<file path="src/rtl/rol_seq.sv">
// Multi-cycle rotate-left unit: rotates a captured 32-bit operand left by
// RotateBits[4:0], four bits per step while possible, then one bit per step.
module rol_seq (
    input  logic        clock,
    input  logic        clear,
    input  logic        start,
    input  logic [31:0] Ra,
    input  logic [31:0] RotateBits,
    output logic [31:0] Rz,
    output logic        busy,
    output logic        done
);

    typedef enum logic [1:0] {
        IDLE  = 2'd0,
        SHIFT = 2'd1,
        DONE  = 2'd2
    } state_t;

    state_t      state_q, state_d;
    logic [31:0] w_q, w_d;
    logic [4:0]  cnt_q, cnt_d;
    logic [31:0] rz_q, rz_d;

    // NOTE: sequential state uses non-blocking assignments so every flop
    // samples the pre-edge value of its neighbours, independent of order.
    always_ff @(posedge clock or negedge clear) begin
        if (!clear) begin
            state_q <= IDLE;
            w_q     <= '0;
            cnt_q   <= '0;
            rz_q    <= '0;
        end else begin
            state_q <= state_d;
            w_q     <= w_d;
            cnt_q   <= cnt_d;
            rz_q    <= rz_d;
        end
    end

    // NOTE: every signal gets a hold default first so no path leaves it
    // unassigned, which would otherwise infer a latch.
    always_comb begin
        state_d = state_q;
        w_d     = w_q;
        cnt_d   = cnt_q;
        rz_d    = rz_q;
        unique case (state_q)
            IDLE: begin
                if (start) begin
                    w_d     = Ra;
                    cnt_d   = RotateBits[4:0];
                    state_d = SHIFT;
                end
            end
            SHIFT: begin
                if (cnt_q >= 5'd4) begin
                    w_d   = {w_q[27:0], w_q[31:28]};
                    cnt_d = cnt_q - 5'd4;
                end else if (cnt_q != 5'd0) begin
                    w_d   = {w_q[30:0], w_q[31]};
                    cnt_d = cnt_q - 5'd1;
                end
                // A zero amount also lands here after its single idle step.
                if (cnt_d == 5'd0) begin
                    rz_d    = w_d;
                    state_d = DONE;
                end
            end
            DONE: begin
                state_d = IDLE;
            end
            default: begin
                state_d = IDLE;
            end
        endcase
    end

    always_comb begin
        busy = (state_q != IDLE);
        done = (state_q == DONE);
        Rz   = rz_q;
    end

endmodule

</file>
<file path="config.mk">
export PLATFORM = asap7
export DESIGN_NAME = rol_seq
export DESIGN_NICKNAME = d
export VERILOG_FILES = /design/src/rtl/rol_seq.sv
export SDC_FILE = /design/constraint.sdc
export NUM_CORES = 1
export LEC_CHECK = 0
export BUFFER_PORTS_ARGS = -buffer_cell BUFx4_ASAP7_75t_R
export CAP_MARGIN = 30
export CORE_MARGIN = 1.2
export CORE_UTILIZATION = 55
export CORNER = BC
export CTS_CLUSTER_DIAMETER = 10
export DETAILED_ROUTE_END_ITERATION = 8
export PLACE_DENSITY = 0.81
export SYNTH_ARGS = -nofsm -noshare
export SYNTH_HDL_FRONTEND = slang
export SYNTH_SLANG_ARGS = --single-unit
export TNS_END_PERCENT = 5
</file>
<file path="constraint.sdc">
# times in ps, capacitances in fF
create_clock -name clock -period 240 [get_ports clock]
set_clock_uncertainty 15 [all_clocks]
set_input_delay 48 -clock clock [delete_from_list [all_inputs] [get_ports clock]]
set_output_delay 48 -clock clock [all_outputs]
set_load 1 [all_outputs]
</file>
==> results of run 1 <==
[worst max-delay path, cell delays in order (launching register included)]
cell	delay, ps
DFFASRHQNx1	50
BUFx4f	27
AND2x2	21
BUFx4	18
[state kept, by name, indices dropped and copies added (netlist names)]
name     flops
cnt_q        5
state_q      2
Rz          32
w_q         32
[routing by layer]
layer | wire length [um] | up-vias
M1 | - | 1832
M2 | 490 | 2759
M5 | 54 | 2
M7 | 0 | -
M3 | 708 | 359
M6 | 0 | 0
M4 | 165 | 52
[stage by stage]
stage	instances	area (sq um)
floorplan	525	71.2
global placement	646	78.5
detailed placement	646	78.5
CTS	660	80.2
global route	661	80.3
finish	661	80.3
[final cells by class]
| cell class | instances | area (sq um) | share of cell area [%] |
|---|---|---|---|
| Tie cell | 71 | 3.11 | 3.87 |
| Tap cell | 80 | 2.33 | 2.90 |
| Sequential cell | 71 | 26.9 | 33.5 |
| Multi-Input combinational cell | 290 | 35.1 | 43.6 |
| Timing Repair Buffer | 91 | 9.23 | 11.5 |
| Clock buffer | 14 | 1.65 | 2.05 |
| Inverter | 44 | 2.03 | 2.52 |
[placed cells by master (no fill, tap or decap), drive strengths merged]
| cell | count |
|---|---|
| AOI21 | 30 |
| NAND2 | 38 |
| AO211 | 30 |
| AOI211 | 2 |
| NOR2 | 2 |
| INV | 44 |
| AND2 | 3 |
| OR5 | 1 |
| AO21 | 39 |
| OA21 | 4 |
| AND3 | 34 |
| AO22 | 5 |
| OAI21 | 1 |
| BUF | 105 |
| OR2 | 1 |
| OR3 | 1 |
| AND5 | 1 |
| NAND3 | 1 |
| TIEHI | 71 |
| OA211 | 64 |
| AND4 | 1 |
| AO32 | 2 |
| OAI22 | 30 |
| DFFASRHQN | 71 |
[worst max-delay path by stage]
stage / from / to / slack, ps / cells after the start
4_1_cts: state_q[0] / done / 0.6 / 3
3_5_place_dp: cnt_q[3] / Rz[24] / 31 / 5
3_3_place_gp: cnt_q[3] / Rz[26] / 32 / 5
6_report: state_q[0] / done / 11 / 3
2_1_floorplan: state_q[0] / w_q[20] / 51 / 6
5_1_grt: state_q[0] / done / 4 / 3
[repair_timing]
item | in CTS | in global routing
endpoints found under the hold margin | 0 | 0
endpoints found under the setup margin | 2 | 2
setup buffers | 0 | 1
resized for setup | 1 | 0
[power by group through the flow]
stage | registers (W) | clock network [W] | logic (W)
after CTS | 0.00112 | 0.000315 | 0.00207
after global routing | 0.00114 | 0.000330 | 0.00217
after floorplan | 0.00106 | 0 | 0.00182
after global placement | 0.00113 | 0 | 0.00204
after detailed placement | 0.00113 | 0 | 0.00206
final | 0.00112 | 0.000314 | 0.00208
[cells by family after synthesis]
kind of cell           Yosys count  synth area share [%]
AOI/OAI and AO/OA              207                  40.4
DFF                             71                  39.5
buffers and inverters           93                  8.99
other                            1                0.0642
and+or+nand+nor                 83                  11.1
==> metrics.cfg, run 1 <==
[global_routing]
grt_pass1_vias=4748
gr-total-overflow=0
busiest_layer=M2
m2_usage_pct=22.0
m4_usage_pct=2.82
grt_max_degree=72
m3_usage_pct=19.7
grt_first_pass_wirelength_mm=2.31
grt_use_total_pct=9.80

[floorplan]
die_w_um=13.5
die_area_sq_um=183
initial_utilization_pct=57.0
ios=101
core_sq_um=120
rows=40
die_h_um=13.5

[final_layout]
antenna_cells=0
drive_gt1_share_pct=36.3
nets=645
fin_util_pct=67.2
nFillCells=635
syn_to_final_growth_pct=17.9

[drt]
ant_nets=0
vias=5004
routed_wl_mm=1.42
drt_iter0_markers=189
drc_errors=0
via_per_inst=7.57
wl_per_cell_um=2.15
firstDrtPassIters=4

[yosys]
synth_ff_type=DFFASRHQNx1
synth_top_area_share_pct=39.5
ys_top_cells_by_count=DFFASRHQNx1, OA211x2, INVx1
synth.most_common_cell=DFFASRHQNx1
syn-cell-area_sq_um=68.1
synthCells=455
synthArstFlopShare_pct=100
synth_warnings=1
synth.avg_cell_area_sq_um=0.150
ys_types=29
yosysSeqAreaShare_pct=39.5
ys_top_cells_by_area=DFFASRHQNx1, OA211x2, AO211x2
yosys.area.top_type=DFFASRHQNx1
ys_ff_latch=71

[timing]
final_hold_viol_count=0
fin_crit_ps=229
fin_crit_sh_pct=95.4
clock.fmax_ghz=4.37
maxSlewViolCount=0
worst_pin_slew_ps=163
slew_headroom_pct=48.9
whs_ps=2.05
fin_tns_setup_ps=0
rsz0062_at_grt=no
fin_ws_ps=11.0
finalSetupViolations=0

[power_and_ir_drop]
power.share.clock_pct=8.9
peakVddDrop_uv=16400
netSwitchingFraction_pct=42.0
seq_power_share_pct=31.9
switching_power_w=0.00148
p_leak_nw=41.0
power_density_nw_per_um2=43800
power_w=0.00352
p_int_w=0.00204
combPwrFrac_pct=59.1

[placement]
place_ws_ps=30.7
numPortBuffers=73
place_congestion=0.537
dp_hpwl_um=978

[clocking]
cts-root-buf=BUFx4
cts_sinks=71
cts_tree=done
htreeDepth=3
clk_latency_ps=47
clk_pin_slew_ps=16
numCtsBuffers=9
clockBufferDepth=2
hold_buffers=0

[worst_setup_path]
rr_worst_depth=5
crit_path_end_kind=output pin
arrival_ps=166
path_max_fanout=22
rrSetupSlack_ps=21
cp.required_ps=177
r2r_start=state_q[0]
startpoint_type=register
r2r-end=w_q[7]
worstSetupPathType=reg -> out

[hold_path]
hold_class=in -> async

[run_status]
status=finished clean

[job]
cap_violations=0

(Power assumes the default switching activity.)
==> run 2, diff against run 1 <==
CORE_UTILIZATION = 50   (was 55)
MAX_ROUTING_LAYER = M5   (was default)
PLACE_DENSITY = 0.75   (was 0.81)
==> metrics.cfg, run 2 (synthesis gave the netlist of run 1 again) <==
[worst_setup_path]
critPathTopFamily=flip-flops
path_max_fanout=23  ; +4.5%
path_cells=BUFx6f > AND2x2 > BUFx4
cp.required_ps=177  ; about the same
max_stage_delay_ps=53  ; +4 ps
crit_path_top_delay_cell=DFFASRHQNx1
worstSetupPathType=reg -> out
cp_num_buf_inv=2  ; unchanged
startpoint_type=register
crit_path_end_kind=output pin
arrival_ps=167  ; about the same

[timing]
worst_pin_slew_ps=143  ; -20.4 ps
rsz0062_at_grt=no
fin_crit_ps=230  ; +0.770 ps
clock.fmax_ghz=4.35  ; -0.34%
final_hold_viol_count=0  ; unchanged
maxSlewViolCount=0  ; unchanged
fin_ws_ps=10.2  ; -0.770 ps
fin_crit_sh_pct=95.7  ; +0.32 points
fin_tns_setup_ps=0  ; unchanged
finalSetupViolations=0  ; unchanged
slew_headroom_pct=55.3  ; +6.4 points

[final_layout]
layout_commonest_cell=BUFx4
fin_util_pct=61.1  ; -6.1 points
final_cells=666  ; +0.76%
syn_to_final_growth_pct=18.0
drive_gt1_share_pct=36.4  ; +0.11 points
nets=644  ; -0.16%
layout_common_cells=BUFx4, DFFASRHQNx1, TIEHIx1, OA211x2, INVx1
antenna_cells=0  ; unchanged

[drt]
vias=5013  ; +0.18%
firstDrtPassIters=4  ; unchanged
drt_iter0_markers=211  ; +12%
routed_wl_mm=1.43  ; +0.56%
ant_nets=0  ; unchanged
via_per_inst=7.53  ; -0.57%
wl_per_cell_um=2.14  ; -0.19%
drc_errors=0  ; unchanged

[clocking]
clockBufferDepth=2  ; unchanged
cts_tree=done
cts_sinks=71  ; unchanged
clk_pin_slew_ps=16  ; about the same
numCtsBuffers=9  ; unchanged
htreeDepth=3  ; unchanged
clk_latency_ps=47  ; about the same
cts-root-buf=BUFx4

[power_and_ir_drop]
power_w=0.00351  ; -0.36%
power_density_nw_per_um2=43600  ; -0.49%
peakVddDrop_uv=17300  ; +5.3%
p_leak_nw=40.9  ; -0.14%

[floorplan]
die_h_um=14.1  ; +4.0%
rows=42  ; +5.0%
initial_utilization_pct=51.7  ; -5.2 points
die_area_sq_um=198  ; +8.2%
core_sq_um=132  ; +10%
ios=101  ; unchanged
die_w_um=14.1  ; +4.0%

[global_routing]
grt_use_total_pct=11.8  ; +2.0 points
grt_max_degree=72  ; unchanged
grt_first_pass_wirelength_mm=2.30  ; -0.43%
gr-total-overflow=0  ; unchanged
grt_pass1_vias=4602  ; -3.1%

[placement]
place_ws_ps=30.7  ; -0.0621 ps
dpl.cell_count=649  ; +0.46%
numPortBuffers=73  ; unchanged
dp_hpwl_um=969  ; -0.87%
place_congestion=0.624  ; +16%

[job]
cap_violations=0  ; unchanged

[hold_path]
hold_class=in -> reg

[run_status]
status=finished clean

==> run 2: cell types whose count changed in the layout (fill, tap and decap cells not counted) <==
| cell | previous run | this run |
|---|---|---|
| BUFx12 | 1 | 0 |
| BUFx2 | 2 | 5 |
| BUFx3 | 14 | 12 |
| BUFx4f | 1 | 0 |
| BUFx6f | 3 | 5 |
==> run 2: final timing paths <==
kind | to | start | cells past startpoint | slack [ps]
min | cnt_q[4] | RotateBits[4] | 2 | 5
min in group asynchronous | Rz[11] | clear | 1 | 9
max in group asynchronous | Rz[25] | clear | 1 | 169
min reg2reg | Rz[27] | Rz[27] | 1 | 24
max | done | state_q[0] | 3 | 10
max reg2reg | w_q[9] | state_q[0] | 5 | 19
==> run 2: cell type report <==
type	instances	area, sq um
multi-input combinational	290	35.1
clock buffer	16	1.63
inverter	44	2.03
timing repair buffer	90	9.23
tie	71	3.11
tap	84	2.45
fill	720	51.2
sequential	71	26.9
==> run 2: where the power goes <==
part / internal (W) / switching [W] / total (W)
Clock: 0.000153 / 0.000148 / 0.000301
Combinational: 0.00106 / 0.00102 / 0.00208
Sequential: 0.000821 / 0.000305 / 0.00113
==> run 2: metal layers <==
metal / vias up / wire length [um] / GRT usage (%) / share of wire, %
M1: 1832 / - / - / -
M2: 2765 / 540 / 21.5 / 38
M3: 358 / 696 / 17.5 / 49
M4: 58 / 136 / 1.79 / 9.5
M5: 0 / 54 / 3.47 / 3.8
M6: 0 / 0 / - / 0
M7: - / 0 / - / 0
==> run 2: repair_timing <==
item,4_1_cts,5_1_grt
setup endpoints to repair,1,2
hold buffers,0,0
gates resized for setup,1,2
setup buffers,0,1
==> run 2: per-stage QoR <==
step	hold slack, ps	area, sq um
after global placement	24.1	78.6
final	4.94	80.4
after floorplan	16.1	71.2
after CTS	3.36	80.3
after global routing	1.60	80.4
after detailed placement	24.4	78.6
==> run 3, diff against run 2 <==
==> constraint.sdc (replaced) <==
# times in ps, capacitances in fF
create_clock -name clock -period 240 [get_ports clock]
set_clock_uncertainty 15 [all_clocks]
set_input_delay 12 -clock clock [delete_from_list [all_inputs] [get_ports clock]]
set_output_delay 12 -clock clock [all_outputs]
set_load 1 [all_outputs]
==> metrics.cfg, run 3 (synthesis gave the netlist of run 1 again) <==
[timing]
fin_ws_ps=17.2  ; +6.93 ps
worst_pin_slew_ps=121  ; -21.9 ps
slew_headroom_pct=62.2  ; +6.9 points
final_hold_viol_count=0  ; unchanged
fin_crit_ps=223  ; -6.93 ps
finalSetupViolations=0  ; unchanged
rsz0062_at_grt=no
maxSlewViolCount=0  ; unchanged
clock.fmax_ghz=4.49  ; +3.1%
fin_tns_setup_ps=0  ; unchanged
fin_crit_sh_pct=92.8  ; -2.9 points

[worst_setup_path]
path_max_fanout=32  ; +39%
rr_worst_depth=6  ; +1
crit_cells=6  ; +3
crit_path_end_kind=register
r2r_start=cnt_q[0]
startpoint=cnt_q[0]
arrival_ps=251  ; +84 ps
crit_end=Rz[29]
r2r-end=Rz[29]
max_stage_delay_ps=56  ; +3 ps
startpoint_type=register
critPathTopFamily=compound AO/OA/AOI/OAI gates
rrSetupSlack_ps=17  ; -2 ps
critical_path.most_common_cell=BUFx6f
crit_path_top_delay_cell=DFFASRHQNx1
cp_num_buf_inv=2  ; unchanged
path_cells=BUFx6f > NAND2x1 > BUFx6f > AOI211x1 > AO21x1 > OA21x2
cp.required_ps=268  ; +91 ps
worstSetupPathType=reg -> reg

[final_layout]
nets=732  ; +14%
antenna_cells=0  ; unchanged
drive_gt1_share_pct=44.6  ; +8.2 points
syn_to_final_growth_pct=27.9
layout_commonest_cell=BUFx2
nFillCells=677  ; -6.0%
layout_common_cells=BUFx2, BUFx4, DFFASRHQNx1, TIEHIx1, OA211x2

[power_and_ir_drop]
peakVddDrop_uv=15500  ; -10%
p_leak_nw=45.4  ; +11%
power_density_nw_per_um2=40800  ; -6.5%

[global_routing]
grt_pass1_vias=4997  ; +8.6%
gr-total-overflow=0  ; unchanged
grt_use_total_pct=12.2  ; +0.43 points
grt_first_pass_wirelength_mm=2.40  ; +4.1%
grt_max_degree=72  ; unchanged

[drt]
routed_wl_mm=1.47  ; +2.7%
dr_wl_m4_um=156  ; +15%
wl_per_cell_um=1.95  ; -9.1%
vias=5353  ; +6.8%
wl_m3_um=725  ; +4.2%
routed.top_layer=M5
via_per_inst=7.12  ; -5.4%
drc_errors=0  ; unchanged
m2_length_um=530  ; -1.9%
firstDrtPassIters=4  ; unchanged
drt_iter0_markers=169  ; -20%
ant_nets=0  ; unchanged

[run_status]
status=finished clean

[placement]
dp_hpwl_um=951  ; -1.9%
numPortBuffers=73  ; unchanged
place_congestion=0.600  ; -3.9%
place_ws_ps=30.7  ; +0.0431 ps

[clocking]
cts-root-buf=BUFx4
clockBufferDepth=2  ; unchanged
postCtsSetupBuffers=0  ; unchanged
clk_latency_ps=47  ; about the same
clk_pin_slew_ps=16  ; about the same
cts_sinks=71  ; unchanged
cts_tree=done
htreeDepth=3  ; unchanged
numCtsBuffers=9  ; unchanged

[floorplan]
ios=101  ; unchanged
core_sq_um=132  ; unchanged
die_w_um=14.1  ; unchanged
rows=42  ; unchanged
die_area_sq_um=198  ; unchanged
initial_utilization_pct=51.7  ; unchanged
die_h_um=14.1  ; unchanged

[hold_path]
hold_class=in -> reg

[job]
cap_violations=0  ; unchanged

## run 3: timing repair
action                                 4_1_cts  5_1_grt
endpoints found under the hold margin      108       14
gates resized for setup                      0        0
hold buffers                                87        1
## run 3: power by group
part	switching [W]	total [W]	internal, W	leakage, nW
clock network	0.000148	0.000317	0.000169	1.34
registers	0.000301	0.00112	0.000821	8.63
logic	0.00103	0.00211	0.00109	35.4
## run 3: layer usage
layer,global-route usage [%],vias to the layer above
M4,2.22,52
M7,-,-
M2,21.4,2919
M6,-,0
M1,-,2006
M5,3.45,0
M3,18.7,376
## run 3: area by class of cell
type | count | area [sq um] | share of cell area [%]
repair buffers | 178 | 15.9 | 18.2
well taps | 84 | 2.45 | 2.81
inverters | 44 | 2.03 | 2.33
flip-flops and latches | 71 | 26.9 | 30.9
multi-input cells | 290 | 35.1 | 40.2
tie cells | 71 | 3.11 | 3.56
clock buffers | 14 | 1.69 | 1.94
## run 3: through the flow
step	area (sq um)	total power [W]	instances	util, %	hold WS, ps
after CTS	86.7	0.00355	750	65.9	1.54
after floorplan	71.2	0.00288	525	-	-19.9
after global placement	78.7	0.00318	649	59.8	19.2
after detailed placement	78.7	0.00320	649	59.8	19.5
after global routing	87.1	0.00368	752	66.2	0.268
final	87.1	0.00355	752	66.2	3.32
## run 3: worst min path at each step
| stage | startpoint | endpoint | slack (ps) | depth (start not counted) |
|---|---|---|---|---|
| floorplan | clear | Rz[0] | -20 | 0 |
| global placement | RotateBits[4] | cnt_q[4] | 19 | 2 |
| detailed placement | RotateBits[4] | cnt_q[4] | 20 | 2 |
| CTS | Ra[29] | w_q[29] | 2 | 5 |
| global route | Ra[24] | w_q[24] | 0.3 | 5 |
| finish | Ra[29] | w_q[29] | 3 | 5 |
## run 3: worst register-to-register path, stage by stage, from the launching register on
cell and delay (ps):
DFFASRHQNx1 56, BUFx6f 26, NAND2x1 22, BUFx6f 26, AOI211x1 34, AO21x1 22, OA21x2 19
